## config.mk

```make
export PLATFORM = asap7
export DESIGN_NAME = gaussian_window_ctrl
export DESIGN_NICKNAME = d
export VERILOG_FILES = /design/src/rtl/gaussian_window_ctrl.sv
export SDC_FILE = /design/constraint.sdc
export NUM_CORES = 2
export LEC_CHECK = 0
export ABC_CLOCK_PERIOD_IN_PS = 385
export BUFFER_PORTS_ARGS = -buffer_cell BUFx2_ASAP7_75t_R
export CAP_MARGIN = 20
export CORE_MARGIN = 0.5
export CORE_UTILIZATION = 30
export CORNER = BC
export CTS_CLUSTER_DIAMETER = 30
export DETAILED_ROUTE_END_ITERATION = 6
export PLACE_DENSITY_LB_ADDON = 0.2
export SYNTH_ARGS = -nofsm -noshare
export SYNTH_HDL_FRONTEND = slang
export SYNTH_SLANG_ARGS = --single-unit
```

## constraint.sdc

```tcl
# times in ps, capacitances in fF
create_clock -name clk -period 385 [get_ports clk]
set_input_delay 77 -clock clk [delete_from_list [all_inputs] [get_ports clk]]
set_output_delay 77 -clock clk [all_outputs]
set_load 5 [all_outputs]
```

## src/rtl/gaussian_window_ctrl.sv

```systemverilog
// Pixel-stream front-end for the 7x7 Gaussian core: line buffers,
// sliding window and window-side valid/ready sequencing.
module gaussian_window_ctrl #(
  parameter int IMG_W = 64,
  parameter int IMG_H = 64,
  parameter int BITS  = 8,
  parameter int WIDTH = 7
) (
  input  logic                          clk,
  input  logic                          rst,
  input  logic                          start,
  input  logic [BITS-1:0]               pix_in,
  input  logic                          pix_valid,
  output logic                          pix_ready,
  output logic [WIDTH*WIDTH*BITS-1:0]   win_data,
  output logic                          win_valid,
  input  logic                          win_ready,
  output logic [$clog2(IMG_H)-1:0]      win_row,
  output logic [$clog2(IMG_W)-1:0]      win_col,
  output logic                          busy,
  output logic                          done
);

  localparam int NLB  = WIDTH - 1;
  localparam int HALF = WIDTH / 2;
  localparam int RW   = $clog2(IMG_H);
  localparam int CW   = $clog2(IMG_W);
  localparam int ROWB = WIDTH * BITS;

  typedef enum logic [1:0] {
    IDLE,
    RUN,
    DRAIN
  } state_t;

  state_t state, state_nxt;

  logic [RW-1:0]          r;
  logic [CW-1:0]          c;
  logic [BITS-1:0]        lb [NLB][IMG_W];
  logic [WIDTH*ROWB-1:0]  win;
  logic [WIDTH*ROWB-1:0]  win_shift;
  logic                   accept;
  logic                   emit;
  logic                   last_pix;
  logic                   done_nxt;

  assign pix_ready = (state == RUN) && (!win_valid || win_ready);
  assign accept    = pix_valid && pix_ready;
  assign emit      = accept
                  && (r >= RW'(WIDTH-1))
                  && (c >= CW'(WIDTH-1));
  assign last_pix  = (r == RW'(IMG_H-1))
                  && (c == CW'(IMG_W-1));
  assign busy      = (state != IDLE);
  assign win_data  = win;

  // Each window row drops its leftmost pixel and takes the new
  // column entry; the bottom row is fed straight from the input.
  for (genvar i = 0; i < WIDTH; i++) begin : g_row
    logic [BITS-1:0] px;
    if (i < NLB) begin : g_lb
      assign px = lb[i][c];
    end else begin : g_in
      assign px = pix_in;
    end
    assign win_shift[(WIDTH-1-i)*ROWB +: ROWB] =
      {win[(WIDTH-1-i)*ROWB +: ROWB-BITS], px};
  end

  always_ff @(posedge clk) begin
    if (accept) begin
      for (int k = 0; k < NLB - 1; k++) begin
        lb[k][c] <= lb[k+1][c];
      end
      lb[NLB-1][c] <= pix_in;
    end
  end

  always_ff @(posedge clk) begin
    if (rst) begin
      state     <= IDLE;
      r         <= '0;
      c         <= '0;
      win       <= '0;
      win_valid <= 1'b0;
      win_row   <= '0;
      win_col   <= '0;
      done      <= 1'b0;
    end else begin
      state <= state_nxt;
      done  <= done_nxt;
      if (state == IDLE && start) begin
        r <= '0;
        c <= '0;
      end else if (accept) begin
        if (c == CW'(IMG_W-1)) begin
          c <= '0;
          r <= (r == RW'(IMG_H-1)) ? '0 : r + 1'b1;
        end else begin
          c <= c + 1'b1;
        end
      end
      if (accept) begin
        win <= win_shift;
      end
      if (emit) begin
        win_valid <= 1'b1;
        win_row   <= r - RW'(HALF);
        win_col   <= c - CW'(HALF);
      end else if (win_valid && win_ready) begin
        win_valid <= 1'b0;
      end
    end
  end

  always_comb begin
    state_nxt = state;
    done_nxt  = 1'b0;
    unique case (state)
      IDLE: begin
        if (start) state_nxt = RUN;
      end
      RUN: begin
        if (accept && last_pix) state_nxt = DRAIN;
      end
      DRAIN: begin
        if (!win_valid || win_ready) begin
          state_nxt = IDLE;
          done_nxt  = 1'b1;
        end
      end
      default: state_nxt = IDLE;
    endcase
  end

endmodule

```

==> run summary <==
Status: complete, but fails checks
Failing checks: setup timing
Most frequent cells in the layout: 3,488 x DFFHQNx1, 2,994 x AO21x1, 1,871 x NOR2x1
DRC: 0
Clk slew on worst S/H paths: 16 ps
Count of final setup violators: 1,155
Iter 0 DRT Violations: 4,152
Routed WL: 79,900 um
Critical Path, Cell by Cell: BUFx12f > BUFx3 > BUFx6f > BUFx6f > OA211x2 > OA33x2 > AO221x2 > AND4x2 > BUFx6f > AO21x1
DIE AREA: 0.00771 mm^2
PnR worst setup slack: -23.3 ps
Worst min path class: in -> reg
CP max stage delay: 58 ps
Diodes inserted: 0
Clk_skew: 17.8 ps
TritonCTS buffer count: 193
Period Utilization, post-route: 106%
First-pass GRT wire length: 105,000 um
# IOs: 421
Post-DRT Antenna Nets: 0
P_sw: 8.19 mW
Netlist Area Pre-Place: 0.00226 mm^2
CP required: 495 ps
Crit end category: flip-flop
Clock insertion delay at the later pin of the skew report: 125 ps
CP startpoint: c[0]$_SDFFE_PP0P_
Cells after DPL: 18.7k
Max transition margin: 47.2%
Clock Power Share: 41.9%
Lkg Pwr: 1850 nW
CTS tree: done
Share of layout cells above drive strength 1: 31.0%
VDD IR max: 8500 uV
Yosys synthesis warning count: 1
Post-synth ARST share: 0%
Initial Util: 30.1%
Tot Pwr: 32.1 mW
Largest net degree at the start of global routing: 83
Sum of negative setup slack: -7138 ps
Clock buffer depth: 4
Post-Synthesis Cells: 17.5k
Synth Register Bits: 3,492
Grt total ovfl: 0
Post-synthesis cell type count: 44
RSZ-0062 raised after global routing: true
Initial DRT Pass Iterations: 6
Core box area: 0.00752 mm^2
Post-Layout Cell Count: 19.2k
Slew @ Worst Pin: 169 ps
Slew Viols, Final: 0
Routed vias/inst: 8.69
Worst path most repeated cell: BUFx6f
Hold Path Origin: pix_in[4]
Max-cap violations: 0
PortBufs: 420
Detailed-route wire length per cell: 4.15 um
Area Overhead vs Synth: 10.3%
Worst path slowest cell: DFFHQNx3
CTS H-tree lvls: 4
Sink Count: 3,492
Final HPWL DP: 54,900 um
CP Class: reg -> reg
Die X: 87.8 um
Post-layout util: 33.2%
Switching Share: 25.5%
Num rows: 321
Clock Tree Root: BUFx24
Data arrival, critical path: 518 ps
Cell area power density: 12,900 mW/mm^2
Comb pwr share: 13.9%
Mapped Avg Cell Area: 0.129 um^2
Die Y: 87.8 um
Nets@finish: 18.0k
Via count: 167k
CP Max Fanout: 26
Main synth FF type: DFFHQNx1
Tot GR Track Use: 11.7%
Vias in the first global route: 135k
Max Fclk: 2.45 GHz
Syn_nets: 17.5k
Power Internal: 23.9 mW
Sequential fraction of the synthesis area: 45.0%
Final hold violation count: 0
Place WS: -28.0 ps
Startpoint types: flip-flop
Placer Congestion: 0.596
Worst R2R Start: c[0]$_SDFFE_PP0P_
Commonest non-fill, non-tap cell in the layout: DFFHQNx1
Share of power burned in registers: 44.2%
Fin crit period: 408 ps
[stage by stage]
stage | cell area (um^2) | hold slack (ps)
4_1_cts | 2470 | 0.0880
2_1_floorplan | 2260 | 39.1
3_5_place_dp | 2360 | 41.0
3_3_place_gp | 2360 | 40.7
5_1_grt | 2490 | 18.7
6_report | 2490 | 33.3
[sequential cells by signal (all words and copies together) (netlist names)]
register and flops:
state 2, win_row 6, lb 3072, win_col 6, win_data 392, r 6
win_valid 1, c 6, done 1
[final cells by class]
| type | instances | area (um^2) |
|---|---|---|
| Inverter | 1480 | 65.0 |
| Clock buffer | 320 | 104 |
| Fill cell | 34327 | 5020 |
| Timing Repair Buffer | 1986 | 216 |
| Sequential cell | 3492 | 1020 |
| Tap cell | 1126 | 32.8 |
| Clock inverter | 34 | 6.43 |
| Multi-Input combinational cell | 10801 | 1050 |
[kinds of logic (layout without fill, tap and decap cells)]
| logic type | Yosys count | after routing | share of synthesized area [%] |
|---|---|---|---|
| and+or+nand+nor | 4924 | 4924 | 19.1 |
| buffers and inverters | 3209 | 3820 | 8.57 |
| xor gates and xnor gates | 6 | 6 | 0.0426 |
| DFF | 3492 | 3492 | 45.0 |
| AOI/OAI and AO/OA | 5871 | 5871 | 27.2 |
[final timing paths]
check / end / slack [ps] / cells after the start
worst max register to register: lb[4][344]$_DFFE_PP_ / -23 / 10
worst min-delay path: lb[5][508]$_DFFE_PP_ / 33 / 4
worst max-delay path: lb[4][344]$_DFFE_PP_ / -23 / 10
worst min register to register: lb[3][163]$_DFFE_PP_ / 45 / 2
[what timing repair did]
| item | in CTS | in global routing |
|---|---|---|
| gates resized for setup | 85 | 152 |
| cloned | 2 | 19 |
| setup endpoints to repair | 921 | 1821 |
| endpoints found under the hold margin | 180 | 0 |
| setup buffers | 9 | 113 |
| pin swaps | 12 | 60 |
| hold buffers | 39 | 0 |
[Yosys cell counts (27+ instances only)]
cell | count | area (um^2)
AO221x1 | 311 | 45.3
OA211x2 | 1076 | 126
AND2x2 | 1106 | 96.8
OA33x2 | 50 | 7.29
INVx1 | 1479 | 64.7
AOI221x1 | 27 | 5.51
NAND2x1 | 1190 | 104
AOI21x1 | 224 | 26.1
AND3x1 | 208 | 18.2
OA22x2 | 114 | 16.6
OAI21x1 | 199 | 23.2
OR2x2 | 183 | 16.0
DFFHQNx1 | 3492 | 1020
AO21x1 | 2996 | 262
OR3x1 | 292 | 25.5
AND4x1 | 44 | 4.49
OA21x2 | 577 | 58.9
BUFx3 | 104 | 9.10
NOR2x1 | 1874 | 164
OAI22x1 | 209 | 30.5
BUFx2 | 1597 | 116
[per-layer routing]
layer / up-vias / GRT usage, % / wire, um
M4: 630 / 3.93 / 8520
M3: 9515 / 23.3 / 37100
M1: 59269 / - / -
M7: - / 0 / 0
M5: 4 / 1.16 / 1160
M2: 97763 / 28.9 / 33100
M6: 0 / 0 / 5
[critical path: cells and delay by family, from the launching register on]
| family | cells | cell delay [ps] |
|---|---|---|
| compound gates | 4 | 133 |
| buf+inv | 5 | 106 |
| flops | 1 | 58 |
| simple gates | 1 | 31 |
[power groups by stage]
stage	Combinational, mW	Sequential (mW)	Clock, mW
finish	4.45	14.2	13.5
global route	4.59	14.2	13.9
CTS	4.32	14.2	13.5
detailed placement	4.24	14.7	0
global placement	4.25	14.7	0
floorplan	2.74	14.7	0
Power figures use the tool's default switching activity.
